[config.mk]
export PLATFORM = asap7
export DESIGN_NAME = latency_addr_responder
export DESIGN_NICKNAME = d
export VERILOG_FILES = /design/src/rtl/latency_addr_responder.sv
export SDC_FILE = /design/constraint.sdc
export NUM_CORES = 1
export LEC_CHECK = 0
export ABC_CLOCK_PERIOD_IN_PS = 490
export BUFFER_PORTS_ARGS = -buffer_cell BUFx2_ASAP7_75t_R
export CAP_MARGIN = 20
export CORE_ASPECT_RATIO = 0.75
export CORE_MARGIN = 1
export CORE_UTILIZATION = 26
export CORNER = BC
export CTS_CLUSTER_SIZE = 24
export DETAILED_ROUTE_END_ITERATION = 12
export REMOVE_ABC_BUFFERS = 1
export SYNTH_ARGS = -nofsm -noshare
export SYNTH_HDL_FRONTEND = slang
export SYNTH_SLANG_ARGS = --single-unit
[constraint.sdc]
# times in ps, capacitances in fF
create_clock -name clk -period 490 [get_ports clk]
set_input_delay 0 -clock clk [delete_from_list [all_inputs] [get_ports clk]]
set_output_delay 0 -clock clk [all_outputs]
set_load 3 [all_outputs]
[src/rtl/latency_addr_responder.sv]
// Responder for the softmax control unit: four stage-latency counters returning
// *_latency_cnt_done, plus two wrapping read-address generators for RAM1/RAM2.

// state     | meaning
// ----------+-----------------------------------------------
// ST_IDLE   | cnt=0, done=0, waiting for en
// ST_COUNT  | 1 <= cnt < LAT, done=0
// ST_DONE   | cnt=LAT, done=1, held while en stays high
module latency_counter #(
  parameter int LAT   = 4,
  parameter int CNT_W = 8
) (
  input  logic clk,
  input  logic rst,
  input  logic en,
  output logic done
);

  typedef enum logic [1:0] {
    ST_IDLE  = 2'd0,
    ST_COUNT = 2'd1,
    ST_DONE  = 2'd2
  } state_t;

  localparam logic [CNT_W-1:0] LAT_C = CNT_W'(LAT);

  state_t           state_q, state_d;
  logic [CNT_W-1:0] cnt_q, cnt_d;
  logic             done_q, done_d;

  always_ff @(posedge clk) begin
    if (rst) begin
      state_q <= ST_IDLE;
      cnt_q   <= '0;
      done_q  <= 1'b0;
    end else begin
      state_q <= state_d;
      cnt_q   <= cnt_d;
      done_q  <= done_d;
    end
  end

  always_comb begin
    state_d = state_q;
    cnt_d   = cnt_q;
    done_d  = done_q;
    if (!en) begin
      // Dropping en aborts from any state; the next enable restarts the full count.
      state_d = ST_IDLE;
      cnt_d   = '0;
      done_d  = 1'b0;
    end else begin
      case (state_q)
        ST_IDLE, ST_COUNT: begin
          cnt_d = cnt_q + 1'b1;
          if (cnt_d == LAT_C) begin
            state_d = ST_DONE;
            done_d  = 1'b1;
          end else begin
            state_d = ST_COUNT;
            done_d  = 1'b0;
          end
        end
        ST_DONE: begin
          cnt_d  = LAT_C;
          done_d = 1'b1;
        end
        default: begin
          state_d = ST_IDLE;
          cnt_d   = '0;
          done_d  = 1'b0;
        end
      endcase
    end
  end

  assign done = done_q;

endmodule

module addr_gen #(
  parameter int TOTAL_VALUES = 5,
  parameter int ADDR_W       = 10
) (
  input  logic              clk,
  input  logic              rst,
  input  logic              en,
  output logic [ADDR_W-1:0] addr,
  output logic              wrap
);

  localparam logic [ADDR_W-1:0] LAST_C = ADDR_W'(TOTAL_VALUES - 1);

  logic [ADDR_W-1:0] addr_q, addr_d;
  logic              wrap_q, wrap_d;

  always_ff @(posedge clk) begin
    if (rst) begin
      addr_q <= '0;
      wrap_q <= 1'b0;
    end else begin
      addr_q <= addr_d;
      wrap_q <= wrap_d;
    end
  end

  always_comb begin
    addr_d = addr_q;
    wrap_d = 1'b0;
    if (en) begin
      // >= rather than == so an out-of-range address can never run away.
      if (addr_q >= LAST_C) begin
        addr_d = '0;
        wrap_d = 1'b1;
      end else begin
        addr_d = addr_q + 1'b1;
      end
    end
  end

  assign addr = addr_q;
  assign wrap = wrap_q;

endmodule

module latency_addr_responder #(
  parameter int TOTAL_VALUES = 5,
  parameter int ADDR_W       = 10,
  parameter int EXPO_LAT     = 4,
  parameter int ACC_LAT      = 2,
  parameter int RECI_LAT     = 8,
  parameter int MULTI_LAT    = 4,
  parameter int CNT_W        = 8
) (
  input  logic              clk,
  input  logic              rst,
  input  logic              expo_latency_cnt_en,
  output logic              expo_latency_cnt_done,
  input  logic              acc_latency_cnt_en,
  output logic              acc_latency_cnt_done,
  input  logic              reci_latency_cnt_en,
  output logic              reci_latency_cnt_done,
  input  logic              multi_latency_cnt_en,
  output logic              multi_latency_cnt_done,
  input  logic              addr_gen1_en,
  output logic [ADDR_W-1:0] ram1_addr,
  output logic              ram1_wrap,
  input  logic              addr_gen2_en,
  output logic [ADDR_W-1:0] ram2_addr,
  output logic              ram2_wrap
);

  latency_counter #(.LAT(EXPO_LAT), .CNT_W(CNT_W)) u_expo_cnt (
    .clk  (clk),
    .rst  (rst),
    .en   (expo_latency_cnt_en),
    .done (expo_latency_cnt_done)
  );

  latency_counter #(.LAT(ACC_LAT), .CNT_W(CNT_W)) u_acc_cnt (
    .clk  (clk),
    .rst  (rst),
    .en   (acc_latency_cnt_en),
    .done (acc_latency_cnt_done)
  );

  latency_counter #(.LAT(RECI_LAT), .CNT_W(CNT_W)) u_reci_cnt (
    .clk  (clk),
    .rst  (rst),
    .en   (reci_latency_cnt_en),
    .done (reci_latency_cnt_done)
  );

  latency_counter #(.LAT(MULTI_LAT), .CNT_W(CNT_W)) u_multi_cnt (
    .clk  (clk),
    .rst  (rst),
    .en   (multi_latency_cnt_en),
    .done (multi_latency_cnt_done)
  );

  addr_gen #(.TOTAL_VALUES(TOTAL_VALUES), .ADDR_W(ADDR_W)) u_addr_gen1 (
    .clk  (clk),
    .rst  (rst),
    .en   (addr_gen1_en),
    .addr (ram1_addr),
    .wrap (ram1_wrap)
  );

  addr_gen #(.TOTAL_VALUES(TOTAL_VALUES), .ADDR_W(ADDR_W)) u_addr_gen2 (
    .clk  (clk),
    .rst  (rst),
    .en   (addr_gen2_en),
    .addr (ram2_addr),
    .wrap (ram2_wrap)
  );

endmodule

# Yosys cells after proc, flatten, opt, wreduce, memory -nomap -nowiden
# Cells that the tools add are included.
# classes
n_addsub,6
order_cmp,2
eq_ne,12
mux,24
n_bitwise,6
reduce_logical,14
# ops
operator,count
one-hot mux 8 bit (2 select lines),4
"adder 8 x 1 -> 8 bit, second input constant",4
"adder 10 x 1 -> 10 bit, second input constant",2
"greater-or-equal comparator 10 x 3 -> 1 bit, second input constant",2
two-way mux 10 bit,2
OR reduction 2 bit,10
"== test 8 x 3 -> 1 bit, second input constant",2
one-hot mux 2 bit (2 select lines),4
"== test 2 x 1 -> 1 bit, second input constant",4
"== test 2 bit, second input constant",4
"== test 8 x 2 -> 1 bit, second input constant",1
"== test 8 x 4 -> 1 bit, second input constant",1
logical NOT 2 bit,4
two-way mux 2 bit,4
one-hot mux 1 bit (2 select lines),4
two-way mux 1 bit,6
NOT 1 bit,6
# totals
regBits,66
inputBits,8
output_inout_bits,26
wordCells,80

# Logic depth before layout (Yosys ltp)
# Gate-level depths: netlist (run 1).
# logic_depth
depth_word,4
mapped_depth,4
mapped_depth_nobuf,4

# Hierarchy
# Synthesis (run 1) repeated with hierarchy kept, for this count alone.
# hier_totals
cells_unflattened,249
hier_area_um2,33.534
# modules_own_cells
mod,instances,cells_each,area_each_um2,seq_area_each_um2
latency_counter (u_expo_cnt ...),2,45,6.532,3.208
latency_counter (u_acc_cnt),1,54,7.494,3.208
latency_counter (u_reci_cnt),1,45,6.503,3.208
addr_gen,2,30,3.237,1.166

# Worst setup path after synthesis (run 1)
# Ideal clock, no wire load.
# synth_timing
kind,flip-flop to flip-flop
from,register u_acc_cnt.cnt_q[0]
to,register u_acc_cnt.cnt_q[7]
arrival_time_ps,160.0
setup_slack_ps,315.0
path_stages_with_launch,5
synth_period_minus_slack_ps,175.0
cell_sequence,DFFHQNx1 -> OR5x1 -> OR3x2 -> XOR2x2 -> AND2x2
# synth_via
elab_chain_cells,2
# synth_lines
element,line_no,text
from (decl),28,"logic [CNT_W-1:0] cnt_q, cnt_d;"
from (signal assigned),38,cnt_q <= cnt_d;
adder 8 x 1 -> 8 bit,55,cnt_d = cnt_q + 1'b1;
one-hot mux 8 bit (2 select lines),53,case (state_q)
# No other way between the ends.
# A chain may end at the register's enable or synchronous reset.

# Final worst setup path (run 1)
# Ends and elaborated chain as after synthesis.

==> summary.txt, run 1 <==
Logic synthesis
  – Yosys reg bits: 52
  – Sequential area share after synthesis: about half
  – Synth area leader: DFFHQNx1
  – Yosys Warn Count: 1
  – Top post-synthesis cells by area: DFFHQNx1, AND3x1, AND2x2
  – Post-Synthesis Cells: roughly 230
  – Area share of the leading cell type in the synthesized netlist: 48.78%
  – Post-Synthesis Cell Area: about 31 um2
  – Dominant synthesized flop cell: DFFHQNx1
  – Async S/R FF share, synth: 0%
  – Post-synthesis area per instance: 0.1363 um2
  – Cell variety after synth: 22

Detailed routing
  – Total detailed-routing wirelength: 465 um
  – DRC marker count from the first detailed-route iteration: between 50 and 60
  – DRC errors left: 0
  – Avg Vias per Cell: 5.652
  – Drt wl/cell: between 1 and 1.5 um
  – First-pass iteration count of the detailed router: 4
  – Number of routed nets with antenna violations: 0
  – Vias: 1916

Power and ir drop
  – Power density over the cells: 8230 nW/um2
  – Static Leak: 0.02229 uW
  – Sum of internal, switching and leakage power: 299.3 uW
  – IR Drop Worst-Case VDD: 1.808 mV

Outcome
  – Status: finished clean

Final layout
  – Most frequent standard cell in the layout excluding fill and tap cells: DFFHQNx1
  – Antenna Cells: 0
  – Share of post-route cells with drive strength above 1: 36.53%
  – Synth-to-layout area growth: 16.98%
  – Top library cells by usage in the layout, fill and taps aside: DFFHQNx1, BUFx2, AND3x1
  – Final nets: 278

GRT
  – Via count of the first global-routing pass: between 1500 and 2000
  – GRT Util Overall: 3.519%
  – Gr ovfl total: 0
  – Maximum number of pins on one net before global-route repair: 21
  – First-pass GRT wire length: 775 um

Floorplan
  – Total number of placement rows: 34
  – I/O pin count: 34
  – Die area: 167.7 um2
  – Core region area: 115.5 um2
  – Initial core utilization: 26.91%
  – Die Width: 14.63 um
  – Die boundary height: 11.47 um

Timing
  – RSZ-0062 raised after global routing: false
  – Number of slew-limit violations in the final report: 0
  – Post-route fraction of the period consumed by the critical path: between 30 and 40%
  – Worst clock skew: between 3 and 4 ps
  – Worst slew margin relative to its limit: 66.97%
  – Total of endpoints with negative setup slack in the final report: 0
  – Hold violation total from the final report: 0
  – Maximum operating frequency: 5645 MHz
  – Slew of the pin with the lowest slew margin: 105.7 ps
  – Setup Total Neg Slack: 0 ps
  – Final worst slack: 312.9 ps
  – Period minus WS final: 177.1 ps

Critical path
  – Internal reg-to-reg setup slack: 313 ps
  – Largest fanout on the critical path: 6
  – Worst Path Class, Setup: register to register
  – Launching element type of the critical path: register
  – Startpoint of the most critical register-to-register path: u_acc_cnt.cnt_q[0]
  – Worst EP required: 528 ps
  – FF-to-FF End: u_acc_cnt.cnt_q[7]
  – Arrival time of the worst setup path: approximately 220 ps
  – CP endpoint kind: register
  – Worst Reg-to-Reg Cells: 4

Min path
  – Worst hold path class: primary input to register
  – Hold Crit Depth: 5
  – Hold Startpoint: acc_latency_cnt_en
  – Hold-critical path endpoint: u_acc_cnt.cnt_q[1]

Clock network
  – Setup Buffers After CTS: 0
  – Htree depth: 2
  – Latest clock arrival within the worst-skew pair: approximately 45 ps
  – Clock transition at the registers of the reported paths: 22 ps
  – Clock Root Buffer: BUFx4
  – Clock tree from TritonCTS: built
  – Clock buffers created by TritonCTS: 5
  – Sink count of the clock tree: between 50 and 60
  – Max Buffers Root-to-Sink: 2

Placed design
  – Placer Congestion: roughly 0.53
  – Count of input and output buffers: 19
  – Post-DP HPWL: between 300 and 400 um
  – Pre-CTS worst setup slack: 308.5 ps

Flow run
  – Max-cap violations: 0
==> logic make-up (layout without fill, tap and decap cells) <==
family,after synthesis,in the layout,share of synthesized area [%]
compound gates,30,30,10.65
other cells,1,14,0.1407
flops,52,52,48.78
simple gates,96,96,28.19
buf+inv,39,69,7.083
xor+xnor,10,10,5.159
==> report_power, final <==
group          internal, uW  switching [uW]
registers               162            3.03
logic                  11.1            12.2
clock network          56.1            54.5
==> cell type report <==
cell class              instances  area (um2)
fillers                       515       79.14
flip-flops and latches         52       15.16
multi-input cells             136       13.68
repair buffers                 39       2.843
well taps                      68       1.983
clock buffers                   7       1.021
inverters                      22      0.9623
tie cells                      14      0.6124
clock inverters                 1      0.1021
==> synthesized netlist by cell type (4+ instances only) <==
| library cell | count |
|---|---|
| AND4x1 | 8 |
| AND2x2 | 24 |
| XOR2x2 | 10 |
| INVx1 | 22 |
| NOR2x1 | 4 |
| OA211x2 | 7 |
| BUFx2 | 17 |
| NAND2x1 | 13 |
| DFFHQNx1 | 52 |
| AND3x1 | 27 |
| AO21x1 | 4 |
| AO32x1 | 4 |
| OR3x1 | 7 |
| OAI21x1 | 10 |
| OA21x2 | 5 |
==> worst max-delay path: stages (launching register included) <==
cell and delay, ps:
DFFHQNx1 53, OR5x1 45, OR3x2 33, XOR2x2 26, AND2x2 14
==> state kept, by name (all words and copies together), names as in the netlist, 2 cells and up <==
| register | count |
|---|---|
| u_reci_cnt.state_q | 2 |
| u_multi_cnt.cnt_q | 8 |
| u_addr_gen2.addr | 3 |
| u_multi_cnt.state_q | 2 |
| u_acc_cnt.state_q | 2 |
| u_expo_cnt.cnt_q | 8 |
| u_reci_cnt.cnt_q | 8 |
| u_addr_gen1.addr | 3 |
| u_expo_cnt.state_q | 2 |
| u_acc_cnt.cnt_q | 8 |
==> what timing repair did <==
| item | 4_1_cts | 5_1_grt |
|---|---|---|
| hold buffers | 20 | 0 |
| resized for setup | 0 | 0 |
| hold endpoints to repair | 51 | 0 |
==> through the flow <==
| stage | cell area (um2) | std cells | hold slack (ps) | util (%) |
|---|---|---|---|---|
| final | 36.36 | 339 | 3.892 | 31.48 |
| after global routing | 36.36 | 339 | 3.467 | 31.48 |
| after detailed placement | 33.78 | 311 | 16.37 | 29.25 |
| after global placement | 33.78 | 311 | 16.39 | 29.25 |
| after CTS | 36.36 | 339 | 3.093 | 31.48 |
| after floorplan | 30.41 | 224 | -0.5375 | - |
==> worst max path at each step <==
stage                        start                   to  slack [ps]  cells past startpoint
3_5_place_dp    u_acc_cnt.cnt_q[0]   u_acc_cnt.cnt_q[7]         309                      4
2_1_floorplan   u_acc_cnt.cnt_q[0]   u_acc_cnt.cnt_q[7]         315                      4
4_1_cts         u_acc_cnt.cnt_q[0]   u_acc_cnt.cnt_q[7]         313                      4
5_1_grt        u_expo_cnt.cnt_q[0]  u_expo_cnt.cnt_q[7]         309                      4
3_3_place_gp    u_acc_cnt.cnt_q[0]   u_acc_cnt.cnt_q[7]         311                      4
6_report        u_acc_cnt.cnt_q[0]   u_acc_cnt.cnt_q[7]         313                      4
==> layer usage <==
layer | track usage (%) | wire length (um) | vias up
M1 | - | - | 828
M2 | 8.589 | 225 | 1004
M3 | 5.811 | 189 | 60
M4 | 1.883 | 35 | 24
M5 | 1.171 | 14 | 0
M6 | 0 | 0 | 0
M7 | 0 | 0 | -
Note: power is estimated with default switching activity, not from simulation.
==> run 2: changes to the inputs <==
--- a/config.mk
+++ b/config.mk
@@ -5,7 +5,7 @@
 export SDC_FILE = /design/constraint.sdc
 export NUM_CORES = 1
 export LEC_CHECK = 0
-export ABC_CLOCK_PERIOD_IN_PS = 490
+export ABC_CLOCK_PERIOD_IN_PS = 180
 export BUFFER_PORTS_ARGS = -buffer_cell BUFx2_ASAP7_75t_R
 export CAP_MARGIN = 20
 export CORE_ASPECT_RATIO = 0.75
==> constraint.sdc (replaced) <==
# times in ps, capacitances in fF
create_clock -name clk -period 180 [get_ports clk]
set_input_delay 0 -clock clk [delete_from_list [all_inputs] [get_ports clk]]
set_output_delay 0 -clock clk [all_outputs]
set_load 3 [all_outputs]
==> run 2 against run 1 <==
Maximum frequency grew 11%. Utilization grew 1.1 points. Sequential power grew to 2.7 times the previous value. Worst setup slack lost 290 ps. Critical path depth grew 1. Hold slack lost 1.0 ps. Critical path type unchanged. Largest power group unchanged. Highest routed layer unchanged.
==> summary.txt, run 2 (synthesis gave the netlist of run 1 again) <==
Outcome
  – Status: finished clean (unchanged)

Detailed routing
  – Sum of routed wire segments on M2: 221 um (was 225 um)
  – Avg Vias per Cell: 5.677 (was 5.652)
  – Total length of routed M3 wires: 194 um (was 189 um)
  – DRC errors left: 0 (unchanged)
  – Drt wl/cell: 1.315 um (was 1.372 um)
  – DRC marker count from the first detailed-route iteration: 31 (was 56)
  – Number of routed nets with antenna violations: 0 (unchanged)
  – First-pass iteration count of the detailed router: 4 (unchanged)
  – Total detailed-routing wirelength: 468 um (was 465 um)
  – Vias: 2021 (was 1916)
  – M4 wirelength from detailed routing: 40 um (was 35 um)

Clock network
  – Clock buffers created by TritonCTS: 5 (unchanged)
  – Max Buffers Root-to-Sink: 2 (unchanged)
  – Clock tree from TritonCTS: built (unchanged)
  – Gates resized, CTS repair: 0 (unchanged)
  – Htree depth: 2 (unchanged)
  – Setup Buffers After CTS: 0 (unchanged)
  – Clock Root Buffer: BUFx4 (unchanged)
  – Clock transition at the registers of the reported paths: 22 ps (about the same)
  – Latest clock arrival within the worst-skew pair: 45 ps (about the same)
  – Sink count of the clock tree: 52 (unchanged)

Critical path
  – Critical path's top delay family: simple AND/OR/NAND/NOR gates (unchanged)
  – Internal reg-to-reg setup slack: 20 ps (was 313 ps)
  – FF-to-FF End: u_expo_cnt.done (was u_acc_cnt.cnt_q[7])
  – CP endpoint kind: register (unchanged)
  – Largest fanout on the critical path: 5 (was 6)
  – Number of buffers and inverters on the critical path: 1 (was 0)
  – Most repeated library cell on the critical path: AND4x1
  – CP cell instances: AND4x1 > AND4x1 > AO21x1 > AND3x1 > BUFx2 (was OR5x1 > OR3x2 > XOR2x2 > AND2x2)
  – Worst EP required: 217 ps (was 528 ps)
  – Largest stage delay on the critical path: 52 ps (was 53 ps)
  – Startpoint of the most critical register-to-register path: u_expo_cnt.cnt_q[4] (was u_acc_cnt.cnt_q[0])
  – Worst Path Class, Setup: register to register (unchanged)
  – Worst Reg-to-Reg Cells: 5 (was 4)
  – Launching element type of the critical path: register (unchanged)
  – Cell with the largest stage delay on the worst path: DFFHQNx1 (unchanged)
  – Arrival time of the worst setup path: 197 ps (was 215 ps)

Timing
  – Slew of the pin with the lowest slew margin: 80.40 ps (was 105.7 ps)
  – Maximum operating frequency: 6260 MHz (was 5645 MHz)
  – Final worst slack: 20.26 ps (was 312.9 ps)
  – Number of slew-limit violations in the final report: 0 (unchanged)
  – Period minus WS final: 159.7 ps (was 177.1 ps)
  – Setup Total Neg Slack: 0 ps (unchanged)
  – RSZ-0062 raised after global routing: false (unchanged)
  – Total of endpoints with negative setup slack in the final report: 0 (unchanged)
  – Worst slew margin relative to its limit: 74.87% (was 66.97%)
  – Post-route fraction of the period consumed by the critical path: 88.74% (was 36.15%)
  – Hold violation total from the final report: 0 (unchanged)
  – Worst clock skew: 3.035 ps (was 3.057 ps)

GRT
  – Via count of the first global-routing pass: 1885 (was 1831)
  – Maximum number of pins on one net before global-route repair: 18 (was 21)
  – First-pass GRT wire length: 800 um (was 775 um)
  – Gr ovfl total: 0 (unchanged)
  – GRT Util Overall: 3.607% (was 3.519%)

Placed design
  – Post-DP Area: 35.18 um2 (was 33.78 um2)
  – Pre-CTS worst setup slack: 18.75 ps (was 308.5 ps)
  – Post-DP HPWL: 336.2 um (was 324.1 um)
  – Placer Congestion: 0.5165 (was 0.5289)
  – Count of input and output buffers: 19 (unchanged)

Power and ir drop
  – Static Leak: 0.02438 uW (was 0.02229 uW)
  – IR Drop Worst-Case VDD: 4.717 mV (was 1.808 mV)
  – Power density over the cells: 20910 nW/um2 (was 8230 nW/um2)
  – Sum of internal, switching and leakage power: 787.7 uW (was 299.3 uW)

Floorplan
  – I/O pin count: 34 (unchanged)
  – Initial core utilization: 26.91% (unchanged)
  – Core region area: 115.5 um2 (unchanged)
  – Die boundary height: 11.47 um (unchanged)
  – Die area: 167.7 um2 (unchanged)
  – Die Width: 14.63 um (unchanged)
  – Total number of placement rows: 34 (unchanged)

Final layout
  – Top library cells by usage in the layout, fill and taps aside: DFFHQNx1, BUFx2, AND3x1 (unchanged)
  – Most frequent standard cell in the layout excluding fill and tap cells: DFFHQNx1 (unchanged)
  – Seq. cell area: 15.16 um2 (unchanged)
  – Count of filler cells inserted in the layout: 527 (was 515)
  – Layout Cell Area excl Fill: 37.67 um2 (was 36.36 um2)
  – Antenna Cells: 0 (unchanged)
  – Synth-to-layout area growth: 21.20% (was 16.98%)
  – Multi-input gate area: 13.68 um2 (unchanged)
  – Fraction of the core area covered by cells at the end of the flow: 32.62% (was 31.48%)
  – Share of post-route cells with drive strength above 1: 40.28% (was 36.53%)
  – Final nets: 295 (was 278)

Min path
  – Hold Crit Depth: 5 (unchanged)
  – Worst hold path class: primary input to register (unchanged)
  – Hold-critical path endpoint: u_acc_cnt.cnt_q[1] (unchanged)
  – Hold Startpoint: acc_latency_cnt_en (unchanged)

Flow run
  – Max-cap violations: 0 (unchanged)
[run 2: changes by cell type in the layout (fill, tap and decap cells not counted)]
cell / delta
BUFx24: -1
BUFx12: +1
INVx6: +1
BUFx3: +16
[run 2: layout make-up]
class                   instances  share of cell area, %
multi-input cells             136                  36.30
repair buffers                 56                  11.46
flip-flops and latches         52                  40.25
inverters                      22                  2.554
well taps                      68                  5.263
clock inverters                 2                 0.5805
clock buffers                   6                  1.974
tie cells                      14                  1.625
[run 2: worst max-delay path by stage]
stage | startpoint | to | slack [ps] | depth (start not counted)
final | u_expo_cnt.cnt_q[4] | u_expo_cnt.done | 20 | 5
after global routing | u_expo_cnt.cnt_q[4] | u_expo_cnt.state_q[1] | 16 | 5
after CTS | u_expo_cnt.cnt_q[4] | u_expo_cnt.done | 21 | 5
after detailed placement | u_acc_cnt.cnt_q[4] | u_acc_cnt.cnt_q[7] | 19 | 4
after global placement | u_acc_cnt.cnt_q[4] | u_acc_cnt.cnt_q[7] | 20 | 4
after floorplan | u_acc_cnt.cnt_q[0] | u_acc_cnt.cnt_q[7] | 5 | 4
[run 2: layer usage]
layer	vias to the layer above	share of wire, %	GRT usage [%]
M1	862	-	-
M2	1051	47	8.769
M3	85	41	6.010
M4	23	8.5	2.050
M5	0	2.6	1.049
M6	0	0	0
M7	-	0	0
[run 2: tightest hold or removal path: stages]
cell and delay [ps]:
BUFx2 10, BUFx2 13, BUFx2 12, AND2x2 14, OA21x2 12
[run 2: stage by stage]
step | std cells | hold WS (ps)
finish | 356 | 2.849
global route | 356 | 2.140
CTS | 356 | 1.494
detailed placement | 327 | 16.76
global placement | 327 | 16.42
floorplan | 224 | -0.5375
[run 2: power by group]
part	switching [uW]	internal, uW
clock network	155	115
registers	5.01	442
logic	37.2	33.7
total	197	591
[run 2: what timing repair did]
action	4_1_cts	5_1_grt
hold buffers	21	0
setup endpoints to repair	0	0
hold endpoints to repair	52	0
==> run 3: changes to the inputs <==
--- a/config.mk
+++ b/config.mk
@@ -5,14 +5,13 @@
 export SDC_FILE = /design/constraint.sdc
 export NUM_CORES = 1
 export LEC_CHECK = 0
-export ABC_CLOCK_PERIOD_IN_PS = 180
+export ABC_CLOCK_PERIOD_IN_PS = 130
 export BUFFER_PORTS_ARGS = -buffer_cell BUFx2_ASAP7_75t_R
 export CAP_MARGIN = 20
 export CORE_ASPECT_RATIO = 0.75
 export CORE_MARGIN = 1
 export CORE_UTILIZATION = 26
 export CORNER = BC
-export CTS_CLUSTER_SIZE = 24
 export DETAILED_ROUTE_END_ITERATION = 12
 export REMOVE_ABC_BUFFERS = 1
 export SYNTH_ARGS = -nofsm -noshare
==> constraint.sdc (replaced) <==
# times in ps, capacitances in fF
create_clock -name clk -period 130 [get_ports clk]
set_input_delay 0 -clock clk [delete_from_list [all_inputs] [get_ports clk]]
set_output_delay 0 -clock clk [all_outputs]
set_load 3 [all_outputs]
==> run 3 against run 2 <==
The flow now finishes with violations (setup timing). Combinational power up 57%. Utilization up 3.1 points. Clock skew down 0.41 ps. Design area up 9.4%. Sequential power up 38%. Hold slack worse by 1.5 ps. Non-clock buffer count up 36. Cell count up 9.8%. Critical path type unchanged.
==> summary.txt, run 3 (synthesis gave the netlist of run 1 again) <==
GRT
  – Gr ovfl total: 0 (unchanged)
  – Maximum number of pins on one net before global-route repair: 15 (was 18)
  – Via count of the first global-routing pass: 2085 (was 1885)
  – GRT Util Overall: 3.916% (was 3.607%)
  – First-pass GRT wire length: 865 um (was 800 um)

Power and ir drop
  – Sum of internal, switching and leakage power: 1062 uW (was 787.7 uW)
  – Static Leak: 0.03047 uW (was 0.02438 uW)
  – Power density over the cells: 25770 nW/um2 (was 20910 nW/um2)
  – IR Drop Worst-Case VDD: 5.744 mV (was 4.717 mV)

Timing
  – Worst clock skew: 2.621 ps (was 3.035 ps)
  – Final worst slack: -21.78 ps (was 20.26 ps)
  – Maximum operating frequency: 6589 MHz (was 6260 MHz)
  – Hold violation total from the final report: 0 (unchanged)
  – Slew of the pin with the lowest slew margin: 56.26 ps (was 80.40 ps)
  – Post-route fraction of the period consumed by the critical path: 116.8% (was 88.74%)
  – Number of slew-limit violations in the final report: 0 (unchanged)
  – Period minus WS final: 151.8 ps (was 159.7 ps)
  – Total of endpoints with negative setup slack in the final report: 27 (was 0)
  – RSZ-0062 raised after global routing: true (was false)
  – Worst slew margin relative to its limit: 82.42% (was 74.87%)

Clock network
  – Htree depth: 2 (unchanged)
  – Clock buffers created by TritonCTS: 5 (unchanged)
  – Latest clock arrival within the worst-skew pair: 42 ps (was 45 ps)
  – Sink count of the clock tree: 52 (unchanged)
  – Clock transition at the registers of the reported paths: 20 ps (was 22 ps)
  – Clock Root Buffer: BUFx4 (unchanged)
  – Clock tree from TritonCTS: built (unchanged)
  – Max Buffers Root-to-Sink: 2 (unchanged)

Min path
  – Hold-critical path endpoint: u_expo_cnt.state_q[1] (was u_acc_cnt.cnt_q[1])
  – Hold Crit Depth: 4 (was 5)
  – Hold Startpoint: rst (was acc_latency_cnt_en)
  – Worst hold path class: primary input to register (unchanged)

Critical path
  – Largest stage delay on the critical path: 40 ps (was 52 ps)
  – Launching element type of the critical path: register (unchanged)
  – Worst Reg-to-Reg Cells: 4 (was 5)
  – Largest fanout on the critical path: 4 (was 5)
  – Origin of the worst setup path: u_acc_cnt.cnt_q[4] (was u_expo_cnt.cnt_q[4])
  – Number of buffers and inverters on the critical path: 0 (was 1)
  – Worst EP required: 166 ps (was 217 ps)
  – CP cell instances: OR5x1 > OR3x2 > XOR2x2 > AND2x2 (was AND4x1 > AND4x1 > AO21x1 > AND3x1 > BUFx2)
  – Startpoint of the most critical register-to-register path: u_acc_cnt.cnt_q[4] (was u_expo_cnt.cnt_q[4])
  – Arrival time of the worst setup path: 188 ps (was 197 ps)
  – FF-to-FF End: u_acc_cnt.cnt_q[7] (was u_expo_cnt.done)
  – Cell with the largest stage delay on the worst path: DFFHQNx1 (unchanged)
  – CP endpoint kind: register (unchanged)
  – Critical path's top delay family: simple AND/OR/NAND/NOR gates (unchanged)
  – Worst Path Class, Setup: register to register (unchanged)
  – Internal reg-to-reg setup slack: -22 ps (was 20 ps)

Flow run
  – Max-cap violations: 0 (unchanged)

Floorplan
  – Core region area: 115.5 um2 (unchanged)
  – Die area: 167.7 um2 (unchanged)
  – Total number of placement rows: 34 (unchanged)
  – Die Width: 14.63 um (unchanged)
  – Initial core utilization: 26.91% (unchanged)
  – I/O pin count: 34 (unchanged)
  – Die boundary height: 11.47 um (unchanged)

Placed design
  – Count of input and output buffers: 19 (unchanged)
  – Number of instances in the placed design: 344 (was 327)
  – Post-DP Area: 36.67 um2 (was 35.18 um2)
  – Pre-CTS worst setup slack: -36.90 ps (was 18.75 ps)
  – Placer Congestion: 0.5181 (was 0.5165)
  – Post-DP HPWL: 362.8 um (was 336.2 um)

Detailed routing
  – Total detailed-routing wirelength: 530 um (was 468 um)
  – Number of routed nets with antenna violations: 0 (unchanged)
  – Sum of routed wire segments on M2: 232 um (was 221 um)
  – DRC marker count from the first detailed-route iteration: 52 (was 31)
  – Avg Vias per Cell: 5.570 (was 5.677)
  – DRC errors left: 0 (unchanged)
  – Top Layer Used: M5 (unchanged)
  – Drt wl/cell: 1.355 um (was 1.315 um)
  – Vias: 2178 (was 2021)
  – M4 wirelength from detailed routing: 46 um (was 40 um)
  – Total length of routed M3 wires: 238 um (was 194 um)
  – First-pass iteration count of the detailed router: 4 (unchanged)

Final layout
  – Top library cells by usage in the layout, fill and taps aside: DFFHQNx1, BUFx3, BUFx2 (was DFFHQNx1, BUFx2, AND3x1)
  – Most frequent standard cell in the layout excluding fill and tap cells: DFFHQNx1 (unchanged)
  – Share of post-route cells with drive strength above 1: 47.99% (was 40.28%)
  – Synth-to-layout area growth: 32.60% (was 21.20%)
  – Count of filler cells inserted in the layout: 538 (was 527)
  – Non-filler instance count after layout: 391 (was 356)
  – Fraction of the core area covered by cells at the end of the flow: 35.69% (was 32.62%)
  – Final nets: 331 (was 295)
  – Layout Cell Area excl Fill: 41.22 um2 (was 37.67 um2)
  – Antenna Cells: 0 (unchanged)

Outcome
  – Failing checks: setup timing
  – Status: finished with violations (was finished clean)
## run 3: changes by cell type in the layout (fill, tap and decap cells not counted), sizes merged
cell and delta:
INV -2, BUF +37
## run 3: worst max-delay path by stage
stage	end	slack, ps	cells after the start
6_report	u_acc_cnt.cnt_q[7]	-22	4
5_1_grt	u_acc_cnt.cnt_q[7]	-25	4
4_1_cts	u_acc_cnt.cnt_q[7]	-23	4
3_5_place_dp	u_multi_cnt.cnt_q[7]	-37	4
3_3_place_gp	u_multi_cnt.cnt_q[7]	-35	4
2_1_floorplan	u_acc_cnt.cnt_q[7]	-45	4
## run 3: per-stage QoR
stage	hold slack [ps]	setup TNS [ps]
2_1_floorplan	-0.5375	-445.8
3_3_place_gp	16.60	-374.9
3_5_place_dp	17.06	-378.9
4_1_cts	2.568	-266.7
5_1_grt	3.198	-359.4
6_report	1.349	-252.5
## run 3: report_power, final
part / switching [uW] / internal, uW / total, uW / leakage [uW]
combinational: 55.9 / 54.9 / 111 / 0.0213
sequential: 5.83 / 612 / 618 / 0.00852
clock: 178 / 155 / 333 / 0.000652
total: 240 / 822 / 1060 / 0.0305
## run 3: final cells by class
cell class	instances	area (um2)	area share, %
tie	14	0.6124	1.486
tap	68	1.983	4.811
inverter	22	0.9769	2.370
sequential	52	15.16	36.79
multi-input combinational	136	13.97	33.89
timing repair buffer	92	7.698	18.68
clock buffer	7	0.8165	1.981
## run 3: what timing repair did
action / in CTS / in global routing
endpoints found under the setup margin: 23 / 35
pin swaps: 30 / 9
resized for setup: 3 / 8
hold buffers: 19 / 0
setup buffers: 19 / 3
hold endpoints to repair: 48 / 0
## run 3: worst min-delay path, delay by kind of cell
kind,cells,cell delay (ps)
buffers and inverters,3,40
AND/OR/NAND/NOR,1,17
## run 3: per-layer routing
layer  vias to the layer above  GRT usage (%)
M6                           0              0
M5                           0          1.000
M7                           -              0
M3                          92          7.205
M2                        1128          9.081
M1                         933              -
M4                          25          1.954
